### config.mk
export PLATFORM = asap7
export DESIGN_NAME = sd_transfer_sequencer
export DESIGN_NICKNAME = d
export VERILOG_FILES = /design/src/rtl/sd_transfer_sequencer_pkg.sv /design/src/rtl/sd_transfer_sequencer_timeout.sv /design/src/rtl/sd_transfer_sequencer.sv
export SDC_FILE = /design/constraint.sdc
export NUM_CORES = 1
export LEC_CHECK = 0
export BUFFER_PORTS_ARGS = -buffer_cell BUFx2_ASAP7_75t_R
export CORE_AREA = 1.5 1.5 12.3 9.3
export CORNER = WC
export DETAILED_ROUTE_END_ITERATION = 10
export DIE_AREA = 0 0 13.8 10.8
export PLACE_DENSITY_LB_ADDON = 0.2
export SYNTH_ARGS = -nofsm -noshare
export SYNTH_HDL_FRONTEND = slang
export SYNTH_HIERARCHICAL = 1
export SYNTH_MINIMUM_KEEP_SIZE = 0
export SYNTH_SLANG_ARGS = --single-unit
### constraint.sdc
# times in ps, capacitances in fF
create_clock -name clock -period 970 [get_ports clock]
set_clock_uncertainty 20 [all_clocks]
set_input_delay 145.5 -clock clock [delete_from_list [all_inputs] [get_ports clock]]
set_output_delay 145.5 -clock clock [all_outputs]
set_load 2 [all_outputs]
### src/rtl/sd_transfer_sequencer_pkg.sv
// Shared definitions for the SD transfer sequencer: FSM states and SD command indices.
package sd_defines;

  localparam int unsigned CMD_INDEX_W = 6;

  localparam logic [CMD_INDEX_W-1:0] CMD12 = 6'd12;
  localparam logic [CMD_INDEX_W-1:0] CMD17 = 6'd17;
  localparam logic [CMD_INDEX_W-1:0] CMD18 = 6'd18;
  localparam logic [CMD_INDEX_W-1:0] CMD24 = 6'd24;
  localparam logic [CMD_INDEX_W-1:0] CMD25 = 6'd25;

  typedef enum logic [3:0] {
    S_IDLE,
    S_SEND_CMD,
    S_WAIT_CMD,
    S_START_DAT,
    S_WAIT_DAT,
    S_SEND_STOP,
    S_WAIT_STOP,
    S_DONE,
    S_FAIL
  } seq_state_t;

  function automatic logic [CMD_INDEX_W-1:0] xfer_cmd_index(input logic write_read,
                                                            input logic multiple);
    if (write_read) return multiple ? CMD25 : CMD24;
    return multiple ? CMD18 : CMD17;
  endfunction

endpackage

### src/rtl/sd_transfer_sequencer_timeout.sv
// Per-wait-state cycle counter; expired is asserted once TIMEOUT_CYCLES cycles have elapsed.
module sd_seq_timeout #(
  parameter int unsigned TIMEOUT_CYCLES = 1024
) (
  input  logic clock,
  input  logic reset,
  input  logic clear,
  input  logic enable,
  output logic expired
);

  localparam logic [15:0] LIMIT = 16'(TIMEOUT_CYCLES - 1);

  logic [15:0] count;

  always_ff @(posedge clock) begin
    if (!reset || clear) begin
      count <= '0;
    end else if (enable && !expired) begin
      count <= count + 16'd1;
    end
  end

  assign expired = enable && (count == LIMIT);

endmodule

### src/rtl/sd_transfer_sequencer.sv
// Sequences a full SD block transfer: data command, per-block DAT starts, optional CMD12,
// with a timeout on every wait.
module sd_transfer_sequencer
  import sd_defines::*;
#(
  parameter int unsigned TIMEOUT_CYCLES = 1024
) (
  input  logic                   clock,
  input  logic                   reset,
  input  logic                   start,
  input  logic                   write_read,
  input  logic [3:0]             block_count,
  input  logic [31:0]            address,
  output logic                   cmd_new,
  output logic [CMD_INDEX_W-1:0] cmd_index,
  output logic [31:0]            cmd_arg,
  input  logic                   cmd_done,
  input  logic                   cmd_error,
  output logic                   dat_new,
  output logic                   dat_write_read,
  output logic                   dat_multiple,
  output logic [3:0]             dat_blocks,
  input  logic                   dat_complete,
  output logic                   busy,
  output logic                   done,
  output logic                   error,
  output logic [3:0]             blocks_done
);

  seq_state_t state, state_next;
  logic       fail_flag, fail_next;
  logic       in_wait;
  logic       timeout_expired;

  assign in_wait = state inside {S_WAIT_CMD, S_WAIT_DAT, S_WAIT_STOP};

  // Every WAIT_* state is entered from a one-cycle SEND/START state, so holding the
  // counter clear outside the waits gives a fresh count on each entry.
  sd_seq_timeout #(.TIMEOUT_CYCLES(TIMEOUT_CYCLES)) u_timeout (
    .clock   (clock),
    .reset   (reset),
    .clear   (!in_wait),
    .enable  (in_wait),
    .expired (timeout_expired)
  );

  always_comb begin
    state_next = state;
    fail_next  = fail_flag;
    case (state)
      S_IDLE: begin
        fail_next = 1'b0;
        if (start) state_next = (block_count == 4'd0) ? S_FAIL : S_SEND_CMD;
      end
      S_SEND_CMD:  state_next = S_WAIT_CMD;
      S_WAIT_CMD: begin
        if (cmd_done)             state_next = cmd_error ? S_FAIL : S_START_DAT;
        else if (timeout_expired) state_next = S_FAIL;
      end
      S_START_DAT: state_next = S_WAIT_DAT;
      S_WAIT_DAT: begin
        if (dat_complete) begin
          if (({1'b0, blocks_done} + 5'd1) < {1'b0, dat_blocks}) state_next = S_START_DAT;
          else if (dat_multiple)                                 state_next = S_SEND_STOP;
          else                                                   state_next = S_DONE;
        end else if (timeout_expired) begin
          // A stalled multi-block transfer still gets its CMD12; the failure is reported after it.
          if (dat_multiple) begin
            state_next = S_SEND_STOP;
            fail_next  = 1'b1;
          end else begin
            state_next = S_FAIL;
          end
        end
      end
      S_SEND_STOP: state_next = S_WAIT_STOP;
      S_WAIT_STOP: begin
        if (cmd_done)             state_next = (cmd_error || fail_flag) ? S_FAIL : S_DONE;
        else if (timeout_expired) state_next = S_FAIL;
      end
      S_DONE:  state_next = S_IDLE;
      S_FAIL:  state_next = S_IDLE;
      default: state_next = S_IDLE;
    endcase
  end

  always_ff @(posedge clock) begin
    if (!reset) begin
      state          <= S_IDLE;
      fail_flag      <= 1'b0;
      cmd_new        <= 1'b0;
      cmd_index      <= '0;
      cmd_arg        <= '0;
      dat_new        <= 1'b0;
      dat_write_read <= 1'b0;
      dat_multiple   <= 1'b0;
      dat_blocks     <= '0;
      busy           <= 1'b0;
      done           <= 1'b0;
      error          <= 1'b0;
      blocks_done    <= '0;
    end else begin
      state     <= state_next;
      fail_flag <= fail_next;

      if (state == S_IDLE && start) begin
        dat_write_read <= write_read;
        dat_multiple   <= (block_count > 4'd1);
        dat_blocks     <= block_count;
        if (block_count != 4'd0) blocks_done <= '0;
      end else if (state == S_WAIT_DAT && dat_complete && blocks_done < dat_blocks) begin
        blocks_done <= blocks_done + 4'd1;
      end

      // Outputs decoded from the next state so they line up with the state they describe.
      cmd_new <= (state_next == S_SEND_CMD) || (state_next == S_SEND_STOP);
      if (state_next == S_SEND_CMD) begin
        cmd_index <= xfer_cmd_index(write_read, block_count > 4'd1);
        cmd_arg   <= address;
      end else if (state_next == S_SEND_STOP) begin
        cmd_index <= CMD12;
        cmd_arg   <= '0;
      end else begin
        cmd_index <= '0;
        cmd_arg   <= '0;
      end
      dat_new <= (state_next == S_START_DAT);
      busy    <= (state_next != S_IDLE);
      done    <= (state_next == S_DONE);
      error   <= (state_next == S_FAIL);
    end
  end

endmodule

==> results of run 1 <==
[per-stage QoR]
| stage | total power, mW | hold WS (ps) | util | std cells | area, µm² |
|---|---|---|---|---|---|
| finish | 0.144 | 54.6 | 0.654 | 482 | 53.1 |
| global route | 0.148 | 48.9 | 0.654 | 482 | 53.1 |
| CTS | 0.145 | 52.9 | 0.654 | 482 | 53.1 |
| detailed placement | 0.102 | 78.0 | 0.631 | 466 | 51.3 |
| global placement | 0.101 | 80.2 | 0.631 | 466 | 51.3 |
| floorplan | 0.0963 | 74.1 | - | 341 | 45.0 |
[state kept, by name, indices dropped and copies added, names as in the netlist]
register and flops:
blocks_done 4, busy 1, cmd_arg 32, cmd_index 5, cmd_new 1, dat_blocks 4, dat_multiple 1, dat_new 1
dat_write_read 1, done 1, error 1, fail_flag 1, state 3, u_timeout/count 16
[power breakdown]
| part | internal (mW) | switching, mW |
|---|---|---|
| Combinational | 0.0109 | 0.0121 |
| Sequential | 0.0736 | 0.00157 |
| Clock | 0.0196 | 0.0254 |
[Yosys cell counts]
cell and instances:
NAND2x1 7, OA31x2 2, AO32x1 3, AO211x2 1, AND2x2 16, OR4x2 2
OA21x2 8, OR4x1 5, DFFHQNx1 72, NAND3x1 1, NOR2x1 6, AND4x1 5
AND4x2 2, BUFx2 19, AOI21x1 1, XNOR2x2 2, AO22x1 1, OR2x2 7
AND3x2 1, AO21x1 7, AOI22x1 1, AOI211x1 1, OR3x2 1, BUFx6f 6
OA211x2 13, AND5x1 3, TIELOx1 1, AND2x4 3, INVx1 61, AO31x2 1
INVx2 1, OR5x2 1, AO21x2 1, AND3x1 46, XOR2x2 8, OAI21x1 11
OR5x1 3, OR3x1 11
[routing by layer]
layer,vias up,routed length [µm]
M1,1283,-
M2,1621,377
M3,187,349
M4,46,94
M5,0,35
M6,0,0
M7,-,0
[cells by family (layout without fill, tap and decap cells)]
kind of cell | Yosys count | count (layout)
AND/OR/NAND/NOR | 120 | 120
buffers and inverters | 87 | 172
flip-flops | 72 | 72
AO/OA/AOI/OAI | 51 | 51
XOR/XNOR | 10 | 10
other | 1 | 1
[layout make-up]
class	instances	area [µm²]
fill	411	28.1
sequential	72	21.0
multi-input combinational	181	19.0
timing repair buffer	94	6.85
inverter	62	2.73
tap	56	1.63
clock buffer	11	1.20
clock inverter	5	0.671
tie	1	0.0437
[cell usage in the layout (no fill, tap or decap), drive strengths merged, types with 3 or more instances in the layout]
| cell | n |
|---|---|
| AO21 | 8 |
| OA21 | 8 |
| AO32 | 3 |
| NAND2 | 7 |
| NOR2 | 6 |
| OA211 | 13 |
| OAI21 | 11 |
| DFFHQN | 72 |
| XOR2 | 8 |
| OR4 | 7 |
| AND2 | 19 |
| BUF | 105 |
| AND3 | 47 |
| INV | 66 |
| OR3 | 12 |
| OR5 | 4 |
| AND4 | 7 |
| AND5 | 3 |
| OR2 | 7 |
[path summary, 6_finish.rpt]
path | slack, ps | to | depth (start not counted) | start
min | 55 | cmd_arg[17] | 2 | address[17]
min reg2reg | 80 | u_timeout/count[7] | 2 | u_timeout/count[7]
max reg2reg | 393 | cmd_index[3] | 9 | u_timeout/count[12]
max | 393 | cmd_index[3] | 9 | u_timeout/count[12]
==> impl_results.md, run 1 <==
* Area of the mapped netlist at 45.0 µm²
* Area growth syn-to-layout at 18.0%
* Number of storage elements in the synthesis netlist at between 70 and 80
* Sequential fraction of the synthesis area at 0.466
* I/O pins at 96
* Global Route M3 Usage at 0.115
* Max-Slew Margin vs Limit at 0.207
* Most frequent cell on the critical path: AO21x1
* Number of distinct library cells after synthesis at 38
* Synthesized-area fraction occupied by and/or/nand/nor cells at 0.250
* IR drop worst, VDD at between 0.001 and 0.0015 V
* Maximum number of pins on one net before global-route repair at 50
* Peak fanout along the critical path at 9
* Final RePlAce weighted congestion at 0.546
* Total gr overflow at 0
* Post-route clock period utilization at 0.595
* Critical Path RT at 1019 ps
* CTS Root Cell: BUFx4
* Crit path launch type: flip-flop
* Setup repair after global routing missed its margin: false
* Post-place setup slack at 401 ps
* Wire length of the first global-routing pass at 1.33 mm
* Arrival time at the worst endpoint at between 600 and 700 ps
* Clock sink count at 72
* Residual DRC at 0
* Final wirelength at 856 µm
* Area enclosed by the die boundary at 149 µm²
* TritonRoute pass-1 iters at 4
* Biggest cell delay along the critical path at 105 ps
* Clock period minus worst slack at between 500 and 600 ps
* Critical path buffer and inverter count at 0
* Die outline height at 10.8 µm
* Register clock-pin slew on the reported worst setup and hold paths at 37 ps
* Core region area at a little over 80 µm²
* Count of buffers added by post-CTS timing repair for setup at 0
* Vias in the first global route at 2747
* Adder and majority gate portion of the synthesized area at 0
* Total inserted antenna cells at 0
* Drt via density at 6.51
* Detailed-placement wirelength estimate at 658 µm
* M2 layer usage reported by global route at 0.168
* Final-report setup violation count at 0
* Via total after detailed routing at between 3000 and 4000
* Largest cells by area after synthesis: DFFHQNx1 47%, AND3x1 8.9%, INVx1 5.9%, OA211x2 3.4%, AND2x2 3.1%
* Average wire length per cell after detail routing at 1.78 µm
* Effective utilization at floorplan at 0.554
* Cell taking the most area after synthesis: DFFHQNx1
* Critical Path, Cell by Cell: AND4x1 -> AND4x2 -> AND3x1 -> NOR2x1 -> AO21x1 -> AND5x1 -> AO21x1 -> AOI211x1 -> AO32x1
* FMAX at 1730 MHz
* Slew of the pin with the lowest slew margin at approximately 250 ps
* Insertion delay to the later sink of the worst-skew pair at between 90 and 100 ps
* TritonCTS Buffers at 9
* Power per cell area at 2710 mW/mm²
* Maximum level of the CTS H-tree at 3
* Setup TNS Final at 0 ps
* Leakage Power at 678 nW
* Area share of the largest cell type after synthesis at 0.466
* Horizontal extent of the die at around 14 µm
* TritonCTS clock tree: built
* Worst Setup End Kind: flip-flop
* Average cell area after synthesis at 0.132 µm²
* M4 GRT Util at 0.0366
* Layout net count at 464
* Site row count at 28
* CTS max path bufs at 2
* Number of max-slew violations in the final report at 0
* Net count after synthesis at approximately 380
* Post-Syn Instances at 341
* Dominant combinational cell family by area after synthesis: simple AND/OR/NAND/NOR gates
* Post-CTS Hold Fix Bufs at 0
* Maximum Capacitance Violations at 0
* Antenna Nets Post-Route at 0
* Proportion of layout cells with a drive suffix above 1 at 0.423
* Run status: completed
* Xor/xnor cell area share of the yosys netlist at 0.0356
* Port bufs at 94
* Min-delay worst type: in -> reg
* Setup Crit Path Kind: reg -> reg
* Compound-gate portion of the synthesized area at 0.137
* Layer with the highest usage after global routing: M2
* Number of hold violations in the final report at 0
* Smallest setup slack after layout at 393 ps
* Violation count after the first detailed-route iteration at 75
* Number of gates given a new drive strength after cts at 0
* Cell family with the largest share of critical-path delay: simple AND/OR/NAND/NOR gates
* Global routing usage summed across all routing layers at 0.0694
* Slowest cell on the critical path: DFFHQNx1
* Number of warnings issued by yosys at 33
No activity file was read; power rests on OpenSTA's default activity.
==> run 2, diff against run 1 <==
CORE_AREA = 1.5 1.5 12.7 9.6   (was 1.5 1.5 12.3 9.3)
DIE_AREA = 0 0 14.2 11.1   (was 0 0 13.8 10.8)
clock period = 590 ps   (was 970 ps; I/O delays follow)
==> impl_results.md, run 2 (synthesis gave the netlist of run 1 again) <==
* Maximum level of the CTS H-tree at 3 (unchanged)
* Final wirelength at 902 µm (+5.4%)
* Critical Path RT at 641 ps (-379 ps)
* Worst flop-to-flop path endpoint: cmd_index[3]
* Clock period minus worst slack at 566 ps (-11.5 ps)
* Run status: completed
* Average wire length per cell after detail routing at 1.71 µm (-3.4%)
* Arrival time at the worst endpoint at 616 ps (-10 ps)
* Slew of the pin with the lowest slew margin at 169 ps (-84.7 ps)
* Layout net count at 506 (+9.1%)
* CTS max path bufs at 2 (unchanged)
* Effective utilization at floorplan at 0.515 (-0.0398)
* Port bufs at 94 (unchanged)
* Max-Slew Margin vs Limit at 0.472 (+0.265)
* Critical Path, Cell by Cell: AND4x1 -> AND4x2 -> AND3x1 -> NOR2x1 -> AO21x1 -> AND5x1 -> AO21x1 -> AOI211x1 -> AO32x1
* TritonCTS Buffers at 9 (unchanged)
* Most frequent standard cell in the layout excluding fill and tap cells: BUFx2
* Die outline height at 11.1 µm (+2.8%)
* TritonRoute pass-1 iters at 4 (unchanged)
* Via total after detailed routing at 3358 (+7.0%)
* Worst Setup End Kind: flip-flop
* Number of stages on the worst hold path at 2 (unchanged)
* Setup Crit Path Kind: reg -> reg
* Total placed instance area at 52.1 µm² (+1.6%)
* Final-report setup violation count at 0 (unchanged)
* TritonCTS clock tree: built
* Register clock-pin slew on the reported worst setup and hold paths at 37 ps (about the same)
* Finished Core Util at 0.643 (-0.0108)
* Most frequent cell on the critical path: AO21x1
* Number of hold violations in the final report at 0 (unchanged)
* IR drop worst, VDD at 0.00274 V (+110%)
* Biggest cell delay along the critical path at 96 ps (-9 ps)
* Setup repair after global routing missed its margin: false
* Worst Reg2Reg Path Length in Cells at 9 (unchanged)
* Detailed-placement wirelength estimate at 666 µm (+1.3%)
* Total area of multi-input combinational cells at 19.0 µm² (unchanged)
* Setup TNS Final at 0 ps (unchanged)
* Min-delay worst type: in -> reg
* Count of filler cells inserted in the layout at 433 (+5.4%)
* Drt via density at 6.38 (-1.9%)
* FMAX at 1770 MHz (+2.0%)
* Maximum number of pins on one net before global-route repair at 48 (-4.0%)
* Antenna Nets Post-Route at 0 (unchanged)
* Post-CTS Hold Fix Bufs at 32 (+32)
* Maximum Capacitance Violations at 0 (unchanged)
* I/O pins at 96 (unchanged)
* Total inserted antenna cells at 0 (unchanged)
* Number of max-slew violations in the final report at 0 (unchanged)
* Register bank with the most flops: cmd_arg
* Hold-critical path endpoint: cmd_index[3]
* Core region area at 87.5 µm² (+7.7%)
* Global routing usage summed across all routing layers at 0.0709 (+0.00150)
* Reg-to-Reg Start: u_timeout/count[11]
* Slowest cell on the critical path: DFFHQNx1
* Final RePlAce weighted congestion at 0.552 (+1.2%)
* Area growth syn-to-layout at 25.0%
* Clock sink count at 72 (unchanged)
* Number of flip-flops in the largest register at 32 (unchanged)
* Power per cell area at 4400 mW/mm² (+63%)
* Insertion delay to the later sink of the worst-skew pair at 91 ps (about the same)
* Residual DRC at 0 (unchanged)
* Wire length of the first global-routing pass at 1.43 mm (+7.6%)
* Site row count at 29 (+3.6%)
* Fin area at 56.3 µm² (+6.0%)
* Total gr overflow at 0 (unchanged)
* CTS Root Cell: BUFx4
* Hold_sp: write_read
* Peak fanout along the critical path at 9 (unchanged)
* Count of buffers added by post-CTS timing repair for setup at 0 (unchanged)
* Worst setup slack for register-to-register paths at 24 ps (-368 ps)
* Number of gates given a new drive strength after cts at 0 (unchanged)
* Proportion of layout cells with a drive suffix above 1 at 0.474 (+0.0518)
* Crit path launch type: flip-flop
* Horizontal extent of the die at 14.2 µm (+2.9%)
* Post-route clock period utilization at 0.959 (+0.364)
* Leakage Power at 728 nW (+7.4%)
* Fin Hold WS at 11.9 ps (-42.7 ps)
* Vias in the first global route at 3038 (+11%)
* Area enclosed by the die boundary at 158 µm² (+5.8%)
* Sequential cell area at 21.0 µm² (unchanged)
* Largest registers: cmd_arg (32), u_timeout/count (16), cmd_index (5)
* Violation count after the first detailed-route iteration at 74 (-1.3%)
* Highest-count cells in the layout ignoring fill and taps: 135 x BUFx2, 72 x DFFHQNx1, 61 x INVx1
run 2: changes by cell type in the layout (fill, tap and decap cells not counted), sizes merged:
cell | before | now
INV | 66 | 67
CKINVDC | 1 | 0
BUF | 105 | 147
run 2: routing by layer:
| metal | GRT usage | wire, µm |
|---|---|---|
| M7 | 0 | 0 |
| M6 | 0 | 0 |
| M5 | 0.0258 | 35 |
| M4 | 0.0340 | 123 |
| M3 | 0.117 | 364 |
| M2 | 0.174 | 378 |
run 2: final cells by class:
class                           count  area share
Clock inverter                      5     0.00803
Tie cell                            1    0.000777
Timing Repair Buffer              136       0.177
Sequential cell                    72       0.373
Inverter                           62      0.0484
Clock buffer                       11      0.0254
Tap cell                           58      0.0300
Multi-Input combinational cell    181       0.338
run 2: worst max path at each step:
stage | start | end | slack [ps] | cells after the start
2_1_floorplan | u_timeout/count[12] | cmd_index[3] | 27 | 10
3_3_place_gp | u_timeout/count[11] | cmd_index[3] | 44 | 9
3_5_place_dp | u_timeout/count[11] | cmd_index[3] | 31 | 9
4_1_cts | u_timeout/count[11] | cmd_index[2] | 24 | 9
5_1_grt | u_timeout/count[11] | cmd_index[3] | 0.6 | 9
6_report | u_timeout/count[11] | cmd_index[3] | 24 | 9
run 2: critical path: cells and delay by family (launching register included):
family	cells	cell delay, ps
compound gates	4	165
simple gates	5	263
flops	1	96
run 2: where the power goes:
group,internal [mW],total [mW],leakage (nW),switching (mW)
clock network,0.0398,0.0820,33.1,0.0422
registers,0.121,0.123,188,0.00191
logic,0.0206,0.0427,507,0.0216
run 2: stage by stage:
step	instances	setup WS (ps)	power [mW]
floorplan	341	27.4	0.158
global placement	478	43.8	0.167
detailed placement	478	31.4	0.168
CTS	526	24.0	0.250
global route	526	0.637	0.255
finish	526	24.4	0.248
==> run 3, diff against run 2 <==
CORE_AREA = 1.5 1.5 8.6 14   (was 1.5 1.5 12.7 9.6)
DIE_AREA = 0 0 10.1 15.5   (was 0 0 14.2 11.1)
==> impl_results.md, run 3 (synthesis gave the netlist of run 1 again) <==
* Run status: completed
* Switching fraction of total power at 0.237 (-0.0281)
* I/O pins at 96 (unchanged)
* Horizontal extent of the die at 10.1 µm (-29%)
* Post-route clock period utilization at 0.946 (-0.0130)
* Highest-count cells in the layout ignoring fill and taps: 138 x BUFx2, 72 x DFFHQNx1, 61 x INVx1
* Port bufs at 94 (unchanged)
* Via total after detailed routing at 3356 (-0.060%)
* FMAX at 1790 MHz (+1.4%)
* Register clock-pin slew on the reported worst setup and hold paths at 33 ps (-4 ps)
* Number of flip-flops in the largest register at 32 (unchanged)
* Finished Core Util at 0.672 (+0.0293)
* Total inserted antenna cells at 0 (unchanged)
* Final wirelength at 939 µm (+4.1%)
* Fin Hold WS at 19.0 ps (+7.08 ps)
* Setup TNS Final at 0 ps (unchanged)
* Residual DRC at 0 (unchanged)
* Effective utilization at floorplan at 0.524 (+0.00943)
* M4 wire length at 64 µm (-48%)
* Max-Slew Margin vs Limit at 0.442 (-0.0295)
* Min-delay worst type: in -> reg
* Count of buffers added by post-CTS timing repair for setup at 0 (unchanged)
* Wire length of the first global-routing pass at 1.50 mm (+4.8%)
* Worst flop-to-flop path endpoint: cmd_index[3]
* Final RePlAce weighted congestion at 0.576 (+4.3%)
* Slew of the pin with the lowest slew margin at 178 ps (+9.45 ps)
* Net switching power at 0.0630 mW (-4.1%)
* TritonCTS Buffers at 9 (unchanged)
* Die outline height at 15.5 µm (+40%)
* Critical Path Start: u_timeout/count[11]
* Worst setup slack for register-to-register paths at 32 ps (+8 ps)
* TritonCTS clock tree: built
* Area enclosed by the die boundary at 157 µm² (-0.68%)
* Setup repair after global routing missed its margin: false
* Site row count at 45 (+55%)
* Critical Path RT at 639 ps (about the same)
* IR drop worst, VDD at 0.00138 V (-50%)
* Clk network pwr share at 0.377 (+0.046)
* CP endpoint: cmd_index[3]
* Cell Int Power at 0.202 mW (+11%)
* Insertion delay to the later sink of the worst-skew pair at 91 ps (about the same)
* Sequential group share of total power at 0.463 (-0.034)
* Area growth syn-to-layout at 28.3%
* Violation count after the first detailed-route iteration at 57 (-23%)
* Clock period minus worst slack at 558 ps (-7.64 ps)
* Combinational share of power at 0.160 (-0.012)
* Arrival time at the worst endpoint at 607 ps (-9 ps)
* Power per cell area at 4600 mW/mm² (+4.5%)
* Worst Reg2Reg Path Length in Cells at 9 (unchanged)
* Global routing usage summed across all routing layers at 0.0757 (+0.00482)
* Number of max-slew violations in the final report at 0 (unchanged)
* Reg-to-Reg Start: u_timeout/count[11]
* Detailed-placement wirelength estimate at 736 µm (+11%)
* Register bank with the most flops: cmd_arg
* Layout net count at 507 (+0.20%)
* Drt via density at 6.00 (-6.0%)
* Maximum Capacitance Violations at 0 (unchanged)
* Vias in the first global route at 3441 (+13%)
* Crit path launch type: flip-flop
* Peak fanout along the critical path at 9 (unchanged)
* Total gr overflow at 0 (unchanged)
* Count of filler cells inserted in the layout at 447 (+3.2%)
* Antenna Nets Post-Route at 0 (unchanged)
* Core region area at 85.9 µm² (-1.8%)
* Clock sink count at 72 (unchanged)
* Largest registers: cmd_arg (32), u_timeout/count (16), cmd_index (5)
* CTS max path bufs at 2 (unchanged)
* Worst Setup End Kind: flip-flop
* Maximum level of the CTS H-tree at 3 (unchanged)
* Most frequent standard cell in the layout excluding fill and tap cells: BUFx2
* Average wire length per cell after detail routing at 1.68 µm (-2.0%)
* Maximum number of pins on one net before global-route repair at 35 (-27%)
* M3 WL post-DR at 542 µm (+49%)
* Leakage Power at 741 nW (+1.8%)
* TritonRoute pass-1 iters at 3 (-1)
* Number of hold violations in the final report at 0 (unchanged)
* CTS Root Cell: BUFx4
* Final-report setup violation count at 0 (unchanged)
* Setup Crit Path Kind: reg -> reg
* Proportion of layout cells with a drive suffix above 1 at 0.475 (+0.00112)
* M2 wire length at 258 µm (-32%)
==> run 3: cell types whose count changed in the layout (fill, tap and decap cells not counted) <==
| cell | change |
|---|---|
| BUFx10 | +1 |
| BUFx2 | +3 |
| BUFx24 | +1 |
| BUFx3 | -2 |
| BUFx4f | +2 |
| INVx3 | -3 |
| INVx5 | +1 |
| INVx6 | -2 |
==> run 3: what timing repair did <==
action                                 CTS  global route
gates resized for setup                  0             0
endpoints found under the hold margin   32             0
hold buffers                            32             0
==> run 3: how the worst min path moves through the flow <==
stage	from	to	slack, ps	depth (start not counted)
after global placement	u_timeout/count[7]	u_timeout/count[7]	80	2
after floorplan	address[0]	cmd_arg[0]	72	1
final	write_read	cmd_index[3]	19	2
after detailed placement	u_timeout/count[7]	u_timeout/count[7]	81	2
after global routing	write_read	cmd_index[3]	15	2
after CTS	write_read	cmd_index[3]	17	2
==> run 3: layout make-up <==
| type | instances | area, µm² | area share |
|---|---|---|---|
| Clock buffer | 15 | 2.30 | 0.0399 |
| Tap cell | 90 | 2.62 | 0.0454 |
| Sequential cell | 72 | 21.0 | 0.363 |
| Clock inverter | 1 | 0.102 | 0.00177 |
| Timing Repair Buffer | 137 | 9.99 | 0.173 |
| Multi-Input combinational cell | 181 | 19.0 | 0.329 |
| Inverter | 62 | 2.73 | 0.0472 |
| Tie cell | 1 | 0.0437 | 0.000757 |
==> run 3: routing by layer <==
metal | part of all wire | global-route usage
M5 | 0.078 | 0.0418
M6 | 0 | 0
M4 | 0.068 | 0.0326
M3 | 0.58 | 0.180
M2 | 0.27 | 0.108
M7 | 0 | 0
==> run 3: power groups by stage <==
| stage | Combinational [mW] | Sequential [mW] | Clock (mW) |
|---|---|---|---|
| after floorplan | 0.0304 | 0.128 | 0 |
| after global placement | 0.0395 | 0.128 | 0 |
| after detailed placement | 0.0398 | 0.128 | 0 |
| after CTS | 0.0428 | 0.123 | 0.102 |
| after global routing | 0.0448 | 0.123 | 0.104 |
| final | 0.0425 | 0.123 | 0.100 |
==> run 3: critical path, stage by stage (launching register included) <==
cell and delay, ps:
DFFHQNx1 94, AND4x1 50, AND4x2 73, AND3x1 66
NOR2x1 39, AO21x1 38, AND5x1 37, AO21x1 39
AOI211x1 34, AO32x1 45
==> run 3: per-stage QoR <==
stage | setup WS [ps] | area [µm²] | power [mW] | std cells
after detailed placement | 36.0 | 53.1 | 0.168 | 511
after global placement | 43.7 | 53.1 | 0.167 | 511
final | 32.0 | 57.8 | 0.266 | 559
after floorplan | 27.4 | 45.0 | 0.158 | 341
after global routing | 14.5 | 57.8 | 0.273 | 559
after CTS | 35.3 | 57.8 | 0.268 | 559
